$ cat config.mk
export PLATFORM = ihp-sg13g2
export DESIGN_NAME = alu_cmd_sequencer
export DESIGN_NICKNAME = d
export VERILOG_FILES = /design/src/rtl/alu_cmd_sequencer.sv
export SDC_FILE = /design/constraint.sdc
export NUM_CORES = 1
export LEC_CHECK = 0
export ABC_AREA = 1
export BUFFER_PORTS_ARGS = -buffer_cell sg13g2_buf_4
export CAP_MARGIN = 15
export CORE_MARGIN = 22
export CORE_UTILIZATION = 50
export DETAILED_ROUTE_END_ITERATION = 7
export PLACE_DENSITY = 0.76
export SLEW_MARGIN = 40
export SYNTH_ARGS = -nofsm -noshare
export SYNTH_HDL_FRONTEND = slang
export SYNTH_SLANG_ARGS = --single-unit
$ cat constraint.sdc
create_clock -name clk -period 1.1 [get_ports clk]
set_input_delay 0.055 -clock clk [delete_from_list [all_inputs] [get_ports clk]]
set_output_delay 0.055 -clock clk [all_outputs]
set_load 0.05 [all_outputs]
$ cat src/rtl/alu_cmd_sequencer.sv
`default_nettype none
// ============================================================================
// Module      : alu_cmd_sequencer
// Description : Queues ALU commands, issues them one at a time, and returns
//               results (or timeout markers) in command order.
// Revision    : 1.0 - initial release
// ============================================================================
module alu_cmd_sequencer #(
   parameter int FIFO_DEPTH = 4,
   parameter int TIMEOUT    = 64
) (
   input  logic       clk,
   input  logic       reset,
   input  logic       cmd_valid,
   output logic       cmd_ready,
   input  logic [1:0] cmd_opcode,
   input  logic [7:0] cmd_a,
   input  logic [7:0] cmd_b,
   output logic       alu_start,
   output logic [1:0] alu_opcode,
   output logic [7:0] alu_a,
   output logic [7:0] alu_b,
   input  logic [7:0] alu_result,
   input  logic       alu_done,
   output logic       res_valid,
   input  logic       res_ready,
   output logic [7:0] res_data,
   output logic [1:0] res_opcode,
   output logic       res_timeout,
   output logic       busy
);

   localparam int              C_PW       = (FIFO_DEPTH > 1) ? $clog2(FIFO_DEPTH) : 1;
   localparam int              C_CW       = $clog2(FIFO_DEPTH + 1);
   localparam logic [C_CW-1:0] C_FULL     = C_CW'(FIFO_DEPTH);
   localparam logic [7:0]      C_TMO_LAST = 8'(TIMEOUT - 1);

   typedef enum logic [1:0] {
      IDLE  = 2'd0,
      ISSUE = 2'd1,
      WAIT  = 2'd2,
      HOLD  = 2'd3
   } state_t;

   logic [17:0]     fifo_mem_q [FIFO_DEPTH];
   logic [C_PW-1:0] wr_ptr_q, wr_ptr_d;
   logic [C_PW-1:0] rd_ptr_q, rd_ptr_d;
   logic [C_CW-1:0] count_q, count_d;
   state_t          state_q, state_d;
   logic [7:0]      wait_cnt_q, wait_cnt_d;
   logic [1:0]      alu_opcode_q, alu_opcode_d;
   logic [7:0]      alu_a_q, alu_a_d;
   logic [7:0]      alu_b_q, alu_b_d;
   logic            res_valid_q, res_valid_d;
   logic [7:0]      res_data_q, res_data_d;
   logic [1:0]      res_opcode_q, res_opcode_d;
   logic            res_timeout_q, res_timeout_d;
   logic            do_push;
   logic            do_pop;

   // No pass-through: a full queue refuses even when a pop happens this cycle.
   assign cmd_ready = (count_q != C_FULL) && !reset;
   assign do_push   = cmd_valid && cmd_ready;
   assign do_pop    = (state_q == IDLE) && (count_q != '0);

   assign alu_opcode  = alu_opcode_q;
   assign alu_a       = alu_a_q;
   assign alu_b       = alu_b_q;
   assign res_valid   = res_valid_q;
   assign res_data    = res_data_q;
   assign res_opcode  = res_opcode_q;
   assign res_timeout = res_timeout_q;
   assign busy        = (state_q != IDLE) || (count_q != '0);

   always_ff @(posedge clk) begin
      if (do_push) begin
         fifo_mem_q[wr_ptr_q] <= {cmd_opcode, cmd_a, cmd_b};
      end
   end

   always_comb begin
      wr_ptr_d      = do_push ? wr_ptr_q + C_PW'(1) : wr_ptr_q;
      rd_ptr_d      = do_pop  ? rd_ptr_q + C_PW'(1) : rd_ptr_q;
      count_d       = count_q;
      state_d       = state_q;
      wait_cnt_d    = wait_cnt_q;
      alu_opcode_d  = alu_opcode_q;
      alu_a_d       = alu_a_q;
      alu_b_d       = alu_b_q;
      res_valid_d   = res_valid_q;
      res_data_d    = res_data_q;
      res_opcode_d  = res_opcode_q;
      res_timeout_d = res_timeout_q;
      alu_start     = 1'b0;

      if (do_push && !do_pop) begin
         count_d = count_q + C_CW'(1);
      end else if (!do_push && do_pop) begin
         count_d = count_q - C_CW'(1);
      end

      case (state_q)
         IDLE: begin
            if (do_pop) begin
               {alu_opcode_d, alu_a_d, alu_b_d} = fifo_mem_q[rd_ptr_q];
               state_d = ISSUE;
            end
         end
         ISSUE: begin
            alu_start  = 1'b1;
            wait_cnt_d = 8'd0;
            state_d    = WAIT;
         end
         WAIT: begin
            wait_cnt_d = wait_cnt_q + 8'd1;
            // A done still high from the previous operation is ignored on the first WAIT edge.
            if (alu_done && (wait_cnt_q != 8'd0)) begin
               res_data_d    = alu_result;
               res_opcode_d  = alu_opcode_q;
               res_timeout_d = 1'b0;
               res_valid_d   = 1'b1;
               state_d       = HOLD;
            end else if (wait_cnt_q == C_TMO_LAST) begin
               res_data_d    = 8'hFF;
               res_opcode_d  = alu_opcode_q;
               res_timeout_d = 1'b1;
               res_valid_d   = 1'b1;
               state_d       = HOLD;
            end
         end
         HOLD: begin
            if (res_ready) begin
               res_valid_d = 1'b0;
               state_d     = IDLE;
            end
         end
         default: state_d = IDLE;
      endcase
   end

   always_ff @(posedge clk) begin
      if (reset) begin
         wr_ptr_q      <= '0;
         rd_ptr_q      <= '0;
         count_q       <= '0;
         state_q       <= IDLE;
         wait_cnt_q    <= 8'd0;
         alu_opcode_q  <= 2'd0;
         alu_a_q       <= 8'd0;
         alu_b_q       <= 8'd0;
         res_valid_q   <= 1'b0;
         res_data_q    <= 8'd0;
         res_opcode_q  <= 2'd0;
         res_timeout_q <= 1'b0;
      end else begin
         wr_ptr_q      <= wr_ptr_d;
         rd_ptr_q      <= rd_ptr_d;
         count_q       <= count_d;
         state_q       <= state_d;
         wait_cnt_q    <= wait_cnt_d;
         alu_opcode_q  <= alu_opcode_d;
         alu_a_q       <= alu_a_d;
         alu_b_q       <= alu_b_d;
         res_valid_q   <= res_valid_d;
         res_data_q    <= res_data_d;
         res_opcode_q  <= res_opcode_d;
         res_timeout_q <= res_timeout_d;
      end
   end

endmodule
`default_nettype wire

Yosys cells after proc, flatten, opt, wreduce, memory -nomap -nowiden
Memories as Yosys holds them, arrays and structs flattened. A register that Yosys moved wholly into a read port is not among the register bits.
Cells that the tools add are included.
{"block": "word_totals", "n_memories": 1, "output_inout_bits": 33, "in_bits": 31, "ramBits": 72, "elab_cells": 65, "register_bits": 29}
{"name": "fifo_mem_q", "depth": 4, "width": 18, "rd": 1, "rd_ports_with_merged_regs": 1, "write_ports": 1, "line": "45", "text": "logic [17:0] fifo_mem_q [FIFO_DEPTH];"}
{"block": "op_classes", "n_eq_ne": 8, "addsub": 5, "n_reduce_logical": 22, "mux": 20}
{"operator": "8-bit two-way mux", "count": 2}
{"operator": "8-bit case mux with 2 select lines", "count": 1}
{"operator": "2-bit two-way mux", "count": 6}
{"operator": "2-bit nonzero test", "count": 5}
{"operator": "8-bit by 1-bit adder with 8-bit output (second input constant)", "count": 1}
{"operator": "8-bit by 6-bit equality test with 1-bit output (second input constant)", "count": 1}
{"operator": "2-bit case mux with 4 select lines", "count": 1}
{"operator": "8-bit nonzero test", "count": 1}
{"operator": "1-bit two-way mux", "count": 7}
{"operator": "1-bit logical AND", "count": 6}
{"operator": "3-bit two-way mux", "count": 2}
{"operator": "3-bit inequality test (second input constant)", "count": 2}
{"operator": "3-bit AND reduction", "count": 2}
{"operator": "2-bit by 1-bit adder with 2-bit output (second input constant)", "count": 2}
{"operator": "2-bit equality test (second input constant)", "count": 2}
{"operator": "2-bit inequality test (second input constant)", "count": 2}
{"operator": "2-bit AND reduction", "count": 2}
{"operator": "3-bit by 1-bit adder with 3-bit output (second input constant)", "count": 1}
{"operator": "1-bit logical NOT", "count": 3}
{"operator": "3-bit nonzero test", "count": 1}
{"operator": "3-bit by 1-bit subtractor with 3-bit output (second input constant)", "count": 1}
{"operator": "2-bit by 1-bit equality test with 1-bit output (second input constant)", "count": 1}
{"operator": "2-bit logical NOT", "count": 1}
{"operator": "1-bit case mux with 2 select lines", "count": 1}
{"operator": "1-bit logical OR", "count": 1}

Longest topological paths before layout
Gate-level depths: netlist of run 1.
{"block": "depth", "ltp_word": 7, "mapped_depth": 10, "depth_no_buf": 8}

Least setup slack after synthesis of run 1
OpenSTA, ideal clock, no wires.
{"block": "synth_path", "kind": "reg2reg", "from": "register state_q[0]", "to": "register wait_cnt_q[2]", "stages_incl_launch_ff": 6, "synth_period_minus_slack_ns": 1.058, "required_ns": 0.974, "n_path_buf": 0, "slack_ns": 0.042, "setup_ns": 0.126, "arrival_ns": 0.933, "cell_sequence": "dfrbpq_1 inv_4 nor2_1 inv_1 a21oi_1 nor3_1"}
{"block": "synth_between", "elab_chain_len": 2, "word_cells_on_any_way": 4, "cone_classes": "eq/ne (2); mux (1); reduce/logical (1)"}
{"element": "from (decl)", "line": "49", "text": "state_t state_q, state_d;"}
{"element": "from (signal assigned)", "line": "159", "text": "state_q <= state_d;"}
{"element": "2-bit equality test / 2-bit by 1-bit equality test with 1-bit output (equally long branches)", "line": "102", "text": "case (state_q)"}
{"element": "8-bit case mux with 2 select lines / 2-bit nonzero test (equally long branches)"}
{"element": "to (signal assigned)", "line": "160", "text": "wait_cnt_q <= wait_cnt_d;"}
{"element": "to (decl)", "line": "50", "text": "logic [7:0] wait_cnt_q, wait_cnt_d;"}
Several ways; a longest one is shown, not always the timed one.
A chain may end at the register's enable or synchronous reset.

Worst setup path in the final report of run 1
{"block": "layout_path", "from": "register count_q[0]", "to": "memory fifo_mem_q[3][12]"}
{"block": "layout_between", "elab_chain_len": 5}
{"element": "from (decl)", "line": "48", "text": "logic [C_CW-1:0] count_q, count_d;"}
{"element": "from (signal assigned)", "line": "158", "text": "count_q <= count_d;"}
{"element": "3-bit inequality test", "line": "62", "text": "assign cmd_ready = (count_q != C_FULL) && !reset;"}
{"element": "1-bit logical AND", "line": "62"}
{"element": "1-bit logical AND", "line": "63", "text": "assign do_push = cmd_valid && cmd_ready;"}
{"element": "1-bit two-way mux", "line": "76", "text": "if (do_push) begin"}
{"element": "1-bit two-way mux (implied by the code)", "line": "77", "text": "fifo_mem_q[wr_ptr_q] <= {cmd_opcode, cmd_a, cmd_b};"}
{"element": "to (decl)", "line": "45"}
Every way passes these cells.

==> results of run 1 <==
kinds of logic (layout without fill, tap and decap cells):
kind of cell | Yosys count | after routing
buf+inv | 104 | 304
flops | 119 | 119
simple gates | 182 | 182
compound gates | 177 | 177
other cells | 1 | 119
mux | 18 | 18
xor+xnor | 1 | 1
path summary, 6_finish.rpt:
path                    start           endpoint  slack, ns  depth (start not counted)
max                count_q[0]  fifo_mem_q[3][12]      -0.09                          8
min reg2reg  fifo_mem_q[3][1]   fifo_mem_q[3][1]       0.28                          2
max reg2reg        count_q[0]  fifo_mem_q[3][12]      -0.09                          8
min                     reset          res_valid       0.01                          3
worst reg2reg max path, stage delays in order (launching register included):
cell and delay, ns:
dfrbpq_2 0.19, nor2_2 0.04, nand2_1 0.03, nand3_1 0.16, nor2_2 0.16, nand2_2 0.12, buf_8 0.12, buf_16 0.08
o21ai_1 0.13
timing repair:
item / 4_1_cts / 5_1_grt
endpoints found under the setup margin: 27 / 101
setup buffers: 4 / 18
gates resized for setup: 8 / 75
hold endpoints to repair: 86 / 1
hold buffers: 28 / 1
pin swaps: 3 / 17
power by group:
| group | internal, W | total [W] | switching (W) |
|---|---|---|---|
| clock | 0.00433 | 0.00605 | 0.00172 |
| sequential | 0.00767 | 0.00819 | 0.000519 |
| combinational | 0.00189 | 0.00454 | 0.00264 |
| total | 0.0139 | 0.0188 | 0.00489 |
registers in the layout, indices dropped and copies added, names as in the netlist, 3 cells and up:
signal,flops
alu_b,8
fifo_mem_q,72
count_q,3
alu_a,8
wait_cnt_q,8
res_data,8
area by class of cell:
cell class	count	area [sq um]	share of cell area
multi-input cells	378	3530	0.238
clock inverters	9	49.0	0.00330
inverters	68	403	0.0271
tie cells	119	864	0.0582
repair buffers	178	2660	0.179
clock buffers	49	1500	0.101
flip-flops and latches	119	5840	0.393
through the flow:
stage          instances  setup TNS, ns  area, sq um  setup WS [ns]  power [W]
2_1_floorplan        720              0        11200         0.0417     0.0109
3_3_place_gp         811              0        12100         0.0166     0.0121
3_5_place_dp         811         -0.108        12100        -0.0358     0.0123
4_1_cts              901              0        14200        0.00167     0.0185
5_1_grt              920          -7.65        14800         -0.173     0.0195
6_report             920          -1.66        14800        -0.0864     0.0188
cell usage in the layout, fill, tap and decap left out, drive strengths merged:
cell type,netlist,routed
nor2,29,29
nand2,105,105
a221oi,1,1
a21oi,55,55
xnor2,1,1
dlygate4sd3,0,29
buf,36,198
o21ai,103,103
nor3,9,9
nand4,1,1
a22oi,18,18
nand3b,1,1
mux2,18,18
dfrbpq,119,119
tiehi,1,119
nor2b,5,5
nand3,11,11
nand2b,21,21
inv,68,77
layer usage:
metal   GRT usage  part of all wire
Metal2      0.194              0.53
Metal3      0.120              0.42
Metal4   0.000628             0.052
Metal5          0                 0
==> reports/results.txt, run 1 <==
Diode count - 0
Simple-gate share of the synthesized area - 0.140
Worst Setup Start Kind - flop
Iter 0 DRT Violations - 318
Worst Path Max Fanout - 8
First-pass GRT wire length - 31.8 mm
Clk pin slew, worst setup/hold paths - 0.02 ns
Hold Violations, Final - 0
Worst skew pair latency - 0.37 ns
Yosys top cell by area - dfrbpq_1
Die height - 188 um
Max-Cap Viols - 0
Synth Flop Type - dfrbpq_1
Multiplexer share of the synthesized area - 0.0315
Ports - 64
Status - complete, but fails checks
Synth top area cells - dfrbpq_1 (56%), o21ai_1 (9.0%), nand2_1 (7.0%), a21oi_1 (4.8%), inv_1 (3.3%)
Final Skew - 0.0152 ns
Final Setup Violations - 55
Tightest Hold Check Type - in -> reg
Post-synthesis cell count - 602
Fmax - 843 MHz
Worst slew pin tran - 0.179 ns
Crit-path slowest cell - dfrbpq_2
Remaining antenna violation count - 0
Total clock sinks - 119
Metal2 wire length - 11.6 mm
Power density over the cells - 1270 mW/mm^2
Xor/xnor share of the synthesized area - 0.00140
HPWL Detailed - 14.2 mm
Htree depth - 5
DRC viols - 0
Grt ovf - 0
Worst path max stage delay - 0.19 ns
Die area - 0.0354 sq mm
Post-Syn Area - 0.0104 sq mm
Net count, final - 944
Root Buffer - buf_8
Initial antenna violation count - 0
Initial Utilization - 0.516
Largest family of logic cells by synthesized area - compound AO/OA/AOI/OAI gates
Well tap count - 0
Post-DR wirelength/cell - 23.8 um
Yosys warns - 1
Gr usage total - 0.0766
Total CTS buffers - 49
Failing checks - max-fanout violations, negative setup slack
Delay-heaviest family, CP - simple AND/OR/NAND/NOR gates
Most numerous cell in the Yosys netlist - dfrbpq_1
P_leak - 479 nW
Type of the worst setup path - reg -> reg
Metal4 routed WL - 1.15 mm
Register area share after synthesis - 0.561
Largest net degree at the start of global routing - 17
CTS tree - done
Final core utilization - 0.737
#FFs+latches synth - 119
Buffers & Inverters on Critical Path - 2
Number of global-route vias before repair - 4964
Hold slack - 0.0111 ns
CP Cell Sequence - nor2_2 -> nand2_1 -> nand3_1 -> nor2_2 -> nand2_2 -> buf_8 -> buf_16 -> o21ai_1
Compound-Gate Fraction of Synth Area - 0.158
CP Capture Type - flop
Core Region - 0.0201 sq mm
Die Width - 188 um
Max_slew headroom - 0.929
Fin crit period - 1.19 ns
Syn_area_per_cell - 17.2 sq um
CP most frequent cell - nor2_2
WL Metal3 - 9.09 mm
Top cell type's share of synthesized area - 0.561
Cell variety after synth - 30
Share of cells above drive strength 1 - 0.215
I/O Buffers - 63
Initial DRT Pass Iterations - 4
Max-fanout violation count - 1
Final wirelength - 21.9 mm
RSZ-0062 raised after global routing - true
Vias - 5138
Worst IR Drop VDD - 14800 uV
Final max-slew violation count - 0
Critical path required time - 1.31 ns
Fillers - 793
Vias per cell - 5.58
Top cells by count, synth - dfrbpq_1 (119), o21ai_1 (103), nand2_1 (100), inv_1 (63), a21oi_1 (55)
Fin crit share - 1.08
Final WS setup - -0.0864 ns
Max clock buf depth - 3
Crit path DAT - 1.40 ns
# rows - 37
Area grow syn2layout - 42.9%
Routability cong. - 0.560
(Power assumes the default switching activity.)
==> inputs of run 2 (changes only) <==
- CORE_UTILIZATION: 50 -> 55
- MAX_ROUTING_LAYER: unset -> Metal4
- PLACE_DENSITY: 0.76 -> 0.82
- TNS_END_PERCENT: unset -> 1
==> reports/results.txt, run 2 (synthesized netlist as in run 1, its figures left out) <==
Status - complete, but fails checks (unchanged)
Failing checks - max-fanout violations (was max-fanout violations, negative setup slack)
Largest register by flop count - fifo_mem_q (unchanged)
Total CTS buffers - 49 (unchanged)
Tightest Hold Check Type - in -> reg (unchanged)
Hold Path End - res_valid (unchanged)
Post-DR wirelength/cell - 21.5 um (was 23.8 um)
Die Width - 181 um (was 188 um)
Int Pwr - 0.0117 W (was 0.0139 W)
I/O Buffers - 63 (unchanged)
Total clock sinks - 119 (unchanged)
Worst path max stage delay - 0.19 ns (about the same)
Gr usage total - 0.112 (was 0.0766)
CP Capture Type - flop (unchanged)
Well tap count - 0 (unchanged)
Reg2reg start - count_q[0] (unchanged)
Worst slew pin tran - 0.194 ns (was 0.179 ns)
Power density over the cells - 1170 mW/mm^2 (was 1270 mW/mm^2)
RR Endpoint - count_q[0] (was fifo_mem_q[3][12])
Worst R2R Setup Slack - 0.007 ns (was -0.09 ns)
Clk pin slew, worst setup/hold paths - 0.04 ns (was 0.02 ns)
Fin crit period - 1.09 ns (was 1.19 ns)
Net Sw Frac - 0.269 (was 0.260)
P_leak - 424 nW (was 479 nW)
Final Skew - 0.00803 ns (was 0.0152 ns)
Area grow syn2layout - 31.1% (was 42.9%)
Max-Cap Viols - 0 (unchanged)
Htree depth - 5 (unchanged)
Crit path DAT - 1.39 ns (was 1.40 ns)
Worst hold start - reset (unchanged)
First-pass GRT wire length - 31.3 mm (was 31.8 mm)
Remaining antenna violation count - 0 (unchanged)
Type of the worst setup path - reg -> reg (unchanged)
Fmax - 915 MHz (was 843 MHz)
Hold Violations, Final - 0 (unchanged)
Number of global-route vias before repair - 5003 (was 4964)
Initial DRT Pass Iterations - 4 (unchanged)
Final Setup Violations - 0 (was 55)
Clock Power Share - 0.217 (was 0.322)
Share of cells above drive strength 1 - 0.203 (was 0.215)
CP Cell Sequence - nor2_2 -> nand2_1 -> nand3_1 -> buf_2 -> buf_2 -> nor2b_2 -> inv_1 -> nand2_1 -> xnor2_1 -> nor2_1 (was nor2_2 -> nand2_1 -> nand3_1 -> nor2_2 -> nand2_2 -> buf_8 -> buf_16 -> o21ai_1)
Worst skew pair latency - 0.43 ns (was 0.37 ns)
Fin crit share - 0.994 (was 1.08)
Initial antenna violation count - 0 (unchanged)
Commonest cells after routing, fill and taps aside - tiehi (119), dfrbpq_1 (112), buf_4 (112) (was tiehi (119), dfrbpq_1 (114), o21ai_1 (103))
RSZ-0062 raised after global routing - true (unchanged)
DRC viols - 0 (unchanged)
Iter 0 DRT Violations - 203 (was 318)
Largest net degree at the start of global routing - 17 (unchanged)
Grt ovf - 0 (unchanged)
Core Region - 0.0187 sq mm (was 0.0201 sq mm)
Crit-path slowest cell - dfrbpq_2 (unchanged)
Final TNS setup - 0 ns (was -1.66 ns)
Combinational cell fraction of total power - 0.270 (was 0.242)
Die height - 181 um (was 188 um)
Initial Utilization - 0.556 (was 0.516)
Final wirelength - 19.4 mm (was 21.9 mm)
Vias - 4860 (was 5138)
Max FFs per register - 72 (unchanged)
HPWL Detailed - 14.0 mm (was 14.2 mm)
Net count, final - 926 (was 944)
Max_slew headroom - 0.923 (was 0.929)
Final max-slew violation count - 0 (unchanged)
Switching pwr - 0.00429 W (was 0.00489 W)
Routability cong. - 0.687 (was 0.560)
Seq pwr share - 0.514 (was 0.436)
Max-fanout violation count - 1 (unchanged)
R2R depth - 10 (was 8)
# rows - 36 (was 37)
Final core utilization - 0.729 (was 0.737)
Max clock buf depth - 3 (unchanged)
CTS tree - done (unchanged)
Die area - 0.0329 sq mm (was 0.0354 sq mm)
Worst IR Drop VDD - 32400 uV (was 14800 uV)
Diode count - 0 (unchanged)
Vias per cell - 5.39 (was 5.58)
Root Buffer - buf_4 (was buf_8)
Worst Path Max Fanout - 4 (was 8)
Most common cell after layout, fill and taps aside - tiehi (unchanged)
Hold Crit Depth - 3 (unchanged)
Worst Setup Start Kind - flop (unchanged)
Critical path required time - 1.40 ns (was 1.31 ns)
Ports - 64 (unchanged)
run 2: cell types whose count changed in the layout (fill, tap and decap cells not counted), moves of 4 or more:
cell	previous run	this run
buf_4	69	112
buf_8	50	21
buf_16	24	0
buf_1	44	31
nand2_1	84	92
nand2_2	21	13
buf_2	11	15
run 2: timing repair:
item	in CTS	in global routing
pin swaps	0	9
endpoints found under the hold margin	94	0
resized for setup	13	37
hold buffers	30	0
setup buffers	1	4
endpoints found under the setup margin	44	93
run 2: power by group through the flow:
stage / clock (W) / combinational (W) / sequential, W
floorplan: 0 / 0.00231 / 0.00858
global placement: 0 / 0.00395 / 0.00816
detailed placement: 0 / 0.00408 / 0.00821
CTS: 0.00351 / 0.00422 / 0.00816
global route: 0.00373 / 0.00468 / 0.00827
finish: 0.00346 / 0.00430 / 0.00818
run 2: worst max-delay path by stage:
stage | cells past startpoint | slack (ns) | start | endpoint
3_3_place_gp | 9 | 0.02 | count_q[1] | fifo_mem_q[0][0]
3_5_place_dp | 9 | -0.04 | count_q[1] | fifo_mem_q[2][6]
5_1_grt | 9 | -0.06 | count_q[0] | fifo_mem_q[2][16]
4_1_cts | 5 | -0.04 | count_q[1] | busy
6_report | 10 | 0.007 | count_q[0] | count_q[0]
2_1_floorplan | 5 | 0.04 | state_q[0] | wait_cnt_q[2]
run 2: worst max-delay path, delay by kind of cell (launching register included):
kind / cells / cell delay [ns]
buffers and inverters: 3 / 0.27
xor gates and xnor gates: 1 / 0.10
and+or+nand+nor: 6 / 0.41
DFF: 1 / 0.19
run 2: cell type report:
cell class                      instances  area (sq um)
Clock buffer                           49           856
Tie cell                              119           864
Clock inverter                          9          49.0
Inverter                               68           397
Fill cell                             800          5070
Timing Repair Buffer                  160          2120
Sequential cell                       119          5840
Multi-Input combinational cell        378          3490
run 2: per-layer routing:
metal | track usage | wire length [um] | up-vias
Metal5 | - | 0 | -
Metal4 | 0.00396 | 771 | 0
Metal1 | - | - | 2557
Metal3 | 0.125 | 8320 | 134
Metal2 | 0.204 | 10300 | 2169
run 2: through the flow:
step | std cells | hold WS, ns | setup WS, ns | power, W | cell area (sq um)
3_5_place_dp | 809 | 0.249 | -0.0408 | 0.0123 | 12000
4_1_cts | 898 | 0.175 | -0.0351 | 0.0159 | 13400
2_1_floorplan | 720 | 0.177 | 0.0417 | 0.0109 | 11200
5_1_grt | 902 | 0.191 | -0.0561 | 0.0167 | 13600
3_3_place_gp | 809 | 0.242 | 0.0216 | 0.0121 | 12000
6_report | 902 | 0.190 | 0.00699 | 0.0159 | 13600
==> inputs of run 3 (changes only) <==
- CTS_BUF_LIST: unset -> sg13g2_buf_4
==> reports/results.txt, run 3 (synthesized netlist as in run 1, its figures left out) <==
Worst R2R Setup Slack - 0.02 ns (was 0.007 ns)
Switching pwr - 0.00417 W (was 0.00429 W)
Combinational cell fraction of total power - 0.280 (was 0.270)
First-pass GRT wire length - 30.9 mm (was 31.3 mm)
Die area - 0.0329 sq mm (unchanged)
Net Sw Frac - 0.273 (was 0.269)
R2R depth - 9 (was 10)
Total CTS buffers - 49 (unchanged)
Status - complete, but fails checks (unchanged)
Final Skew - 0.00871 ns (was 0.00803 ns)
Hold Crit Depth - 4 (was 3)
Worst Setup Start Kind - flop (unchanged)
Total clock sinks - 119 (unchanged)
Seq pwr share - 0.535 (was 0.514)
Critical path required time - 1.34 ns (was 1.40 ns)
Failing checks - max-fanout violations (unchanged)
Type of the worst setup path - reg -> reg (unchanged)
I/O Buffers - 63 (unchanged)
Worst Path Max Fanout - 8 (was 4)
Worst skew pair latency - 0.38 ns (was 0.43 ns)
Gr usage total - 0.111 (was 0.112)
Most common cell after layout, fill and taps aside - buf_4 (was tiehi)
Share of cells above drive strength 1 - 0.200 (was 0.203)
Max-Cap Viols - 0 (unchanged)
RSZ-0062 raised after global routing - true (unchanged)
Max-fanout violation count - 1 (unchanged)
Fin crit period - 1.08 ns (was 1.09 ns)
Max_slew headroom - 0.931 (was 0.923)
Worst hold start - cmd_valid (was reset)
Ports - 64 (unchanged)
Fmax - 924 MHz (was 915 MHz)
Initial DRT Pass Iterations - 4 (unchanged)
Clk pin slew, worst setup/hold paths - 0.04 ns (about the same)
Largest register by flop count - fifo_mem_q (unchanged)
Net count, final - 928 (was 926)
Worst IR Drop VDD - 25800 uV (was 32400 uV)
Vias per cell - 5.42 (was 5.39)
Int Pwr - 0.0111 W (was 0.0117 W)
Diode count - 0 (unchanged)
CTS tree - done (unchanged)
DRC viols - 0 (unchanged)
Tightest Hold Check Type - in -> reg (unchanged)
HPWL Detailed - 14.0 mm (unchanged)
Hold Violations, Final - 0 (unchanged)
P_leak - 427 nW (was 424 nW)
Core Region - 0.0187 sq mm (unchanged)
Grt ovf - 0 (unchanged)
Initial antenna violation count - 0 (unchanged)
RR Endpoint - fifo_mem_q[2][8] (was count_q[0])
Initial Utilization - 0.556 (unchanged)
Well tap count - 0 (unchanged)
Area grow syn2layout - 29.7% (was 31.1%)
Worst slew pin tran - 0.172 ns (was 0.194 ns)
Clock Power Share - 0.185 (was 0.217)
Hold Path End - wr_ptr_q[0] (was res_valid)
Final WS setup - 0.0181 ns (was 0.00699 ns)
CP Capture Type - flop (unchanged)
Die Width - 181 um (unchanged)
Reg2reg start - count_q[0] (unchanged)
# rows - 36 (unchanged)
Iter 0 DRT Violations - 195 (was 203)
Final core utilization - 0.721 (was 0.729)
Final Setup Violations - 0 (unchanged)
Crit path DAT - 1.33 ns (was 1.39 ns)
Routability cong. - 0.687 (unchanged)
Max clock buf depth - 3 (unchanged)
Fillers - 819 (was 800)
Vias - 4903 (was 4860)
Root Buffer - buf_4 (unchanged)
Number of global-route vias before repair - 4999 (was 5003)
Final max-slew violation count - 0 (unchanged)
Fin crit share - 0.984 (was 0.994)
Die height - 181 um (unchanged)
Final wirelength - 19.3 mm (was 19.4 mm)
Largest net degree at the start of global routing - 17 (unchanged)
Power density over the cells - 1130 mW/mm^2 (was 1170 mW/mm^2)
Commonest cells after routing, fill and taps aside - buf_4 (127), tiehi (119), dfrbpq_1 (114) (was tiehi (119), dfrbpq_1 (112), buf_4 (112))
Post-DR wirelength/cell - 21.3 um (was 21.5 um)
Pre-CTS setup slack - -0.0408 ns (unchanged)
Max FFs per register - 72 (unchanged)
Remaining antenna violation count - 0 (unchanged)
Htree depth - 5 (unchanged)
==> run 3: changes by cell type in the layout (fill, tap and decap cells not counted), sizes merged <==
cell	delta
dlygate4sd3	-1
buf	+3
==> run 3: metrics by stage <==
stage / power [W] / instance area, sq um / TNS, ns / cells / hold slack, ns
2_1_floorplan: 0.0109 / 11200 / 0 / 720 / 0.177
3_3_place_gp: 0.0121 / 12000 / 0 / 809 / 0.242
3_5_place_dp: 0.0123 / 12000 / -0.744 / 809 / 0.249
4_1_cts: 0.0152 / 13300 / 0 / 897 / 0.00515
5_1_grt: 0.0160 / 13500 / -1.60 / 904 / 0.0235
6_report: 0.0153 / 13500 / 0 / 904 / 0.0240
==> run 3: layout make-up <==
class                      count  area (sq um)  share of cell area
multi-input combinational    378          3490               0.259
clock inverter                 9          49.0             0.00364
clock buffer                  49           711              0.0528
timing repair buffer         162          2110               0.157
inverter                      68           397              0.0295
sequential                   119          5840               0.434
tie                          119           864              0.0641
==> run 3: worst max path at each step <==
stage                          start           endpoint  cells past startpoint
final                     count_q[0]   fifo_mem_q[2][8]                      9
after global routing      count_q[0]   fifo_mem_q[3][9]                      8
after CTS                 count_q[0]  fifo_mem_q[1][10]                      7
after detailed placement  count_q[1]   fifo_mem_q[2][6]                      9
after global placement    count_q[1]   fifo_mem_q[0][0]                      9
after floorplan           state_q[0]      wait_cnt_q[2]                      5
==> run 3: what timing repair did <==
item                                   CTS  global route
pin swaps                                0             9
endpoints found under the hold margin   92             0
setup buffers                            1             7
setup endpoints to repair               41            90
gates resized for setup                 12            35
hold buffers                            29             0
==> run 3: routing by layer <==
| layer | share of wire | global-route usage | routed length [um] | vias to the layer above |
|---|---|---|---|---|
| Metal1 | - | - | - | 2562 |
| Metal2 | 0.52 | 0.201 | 10000 | 2186 |
| Metal3 | 0.43 | 0.126 | 8380 | 155 |
| Metal4 | 0.044 | 0.00287 | 857 | 0 |
| Metal5 | 0 | - | 0 | - |
==> run 3: critical path: stages, from the launching register on <==
cell and delay (ns):
dfrbpq_2 0.19, nor2_2 0.05, nand2_1 0.04, nand3_1 0.11, buf_2 0.12, inv_4 0.03
nand3_1 0.08, buf_4 0.12, buf_2 0.11, o21ai_1 0.09
==> run 3: power groups by stage <==
stage	clock network, W	logic, W	registers (W)
6_report	0.00283	0.00427	0.00817
5_1_grt	0.00309	0.00466	0.00826
4_1_cts	0.00286	0.00420	0.00816
3_5_place_dp	0	0.00408	0.00821
3_3_place_gp	0	0.00395	0.00816
2_1_floorplan	0	0.00231	0.00858
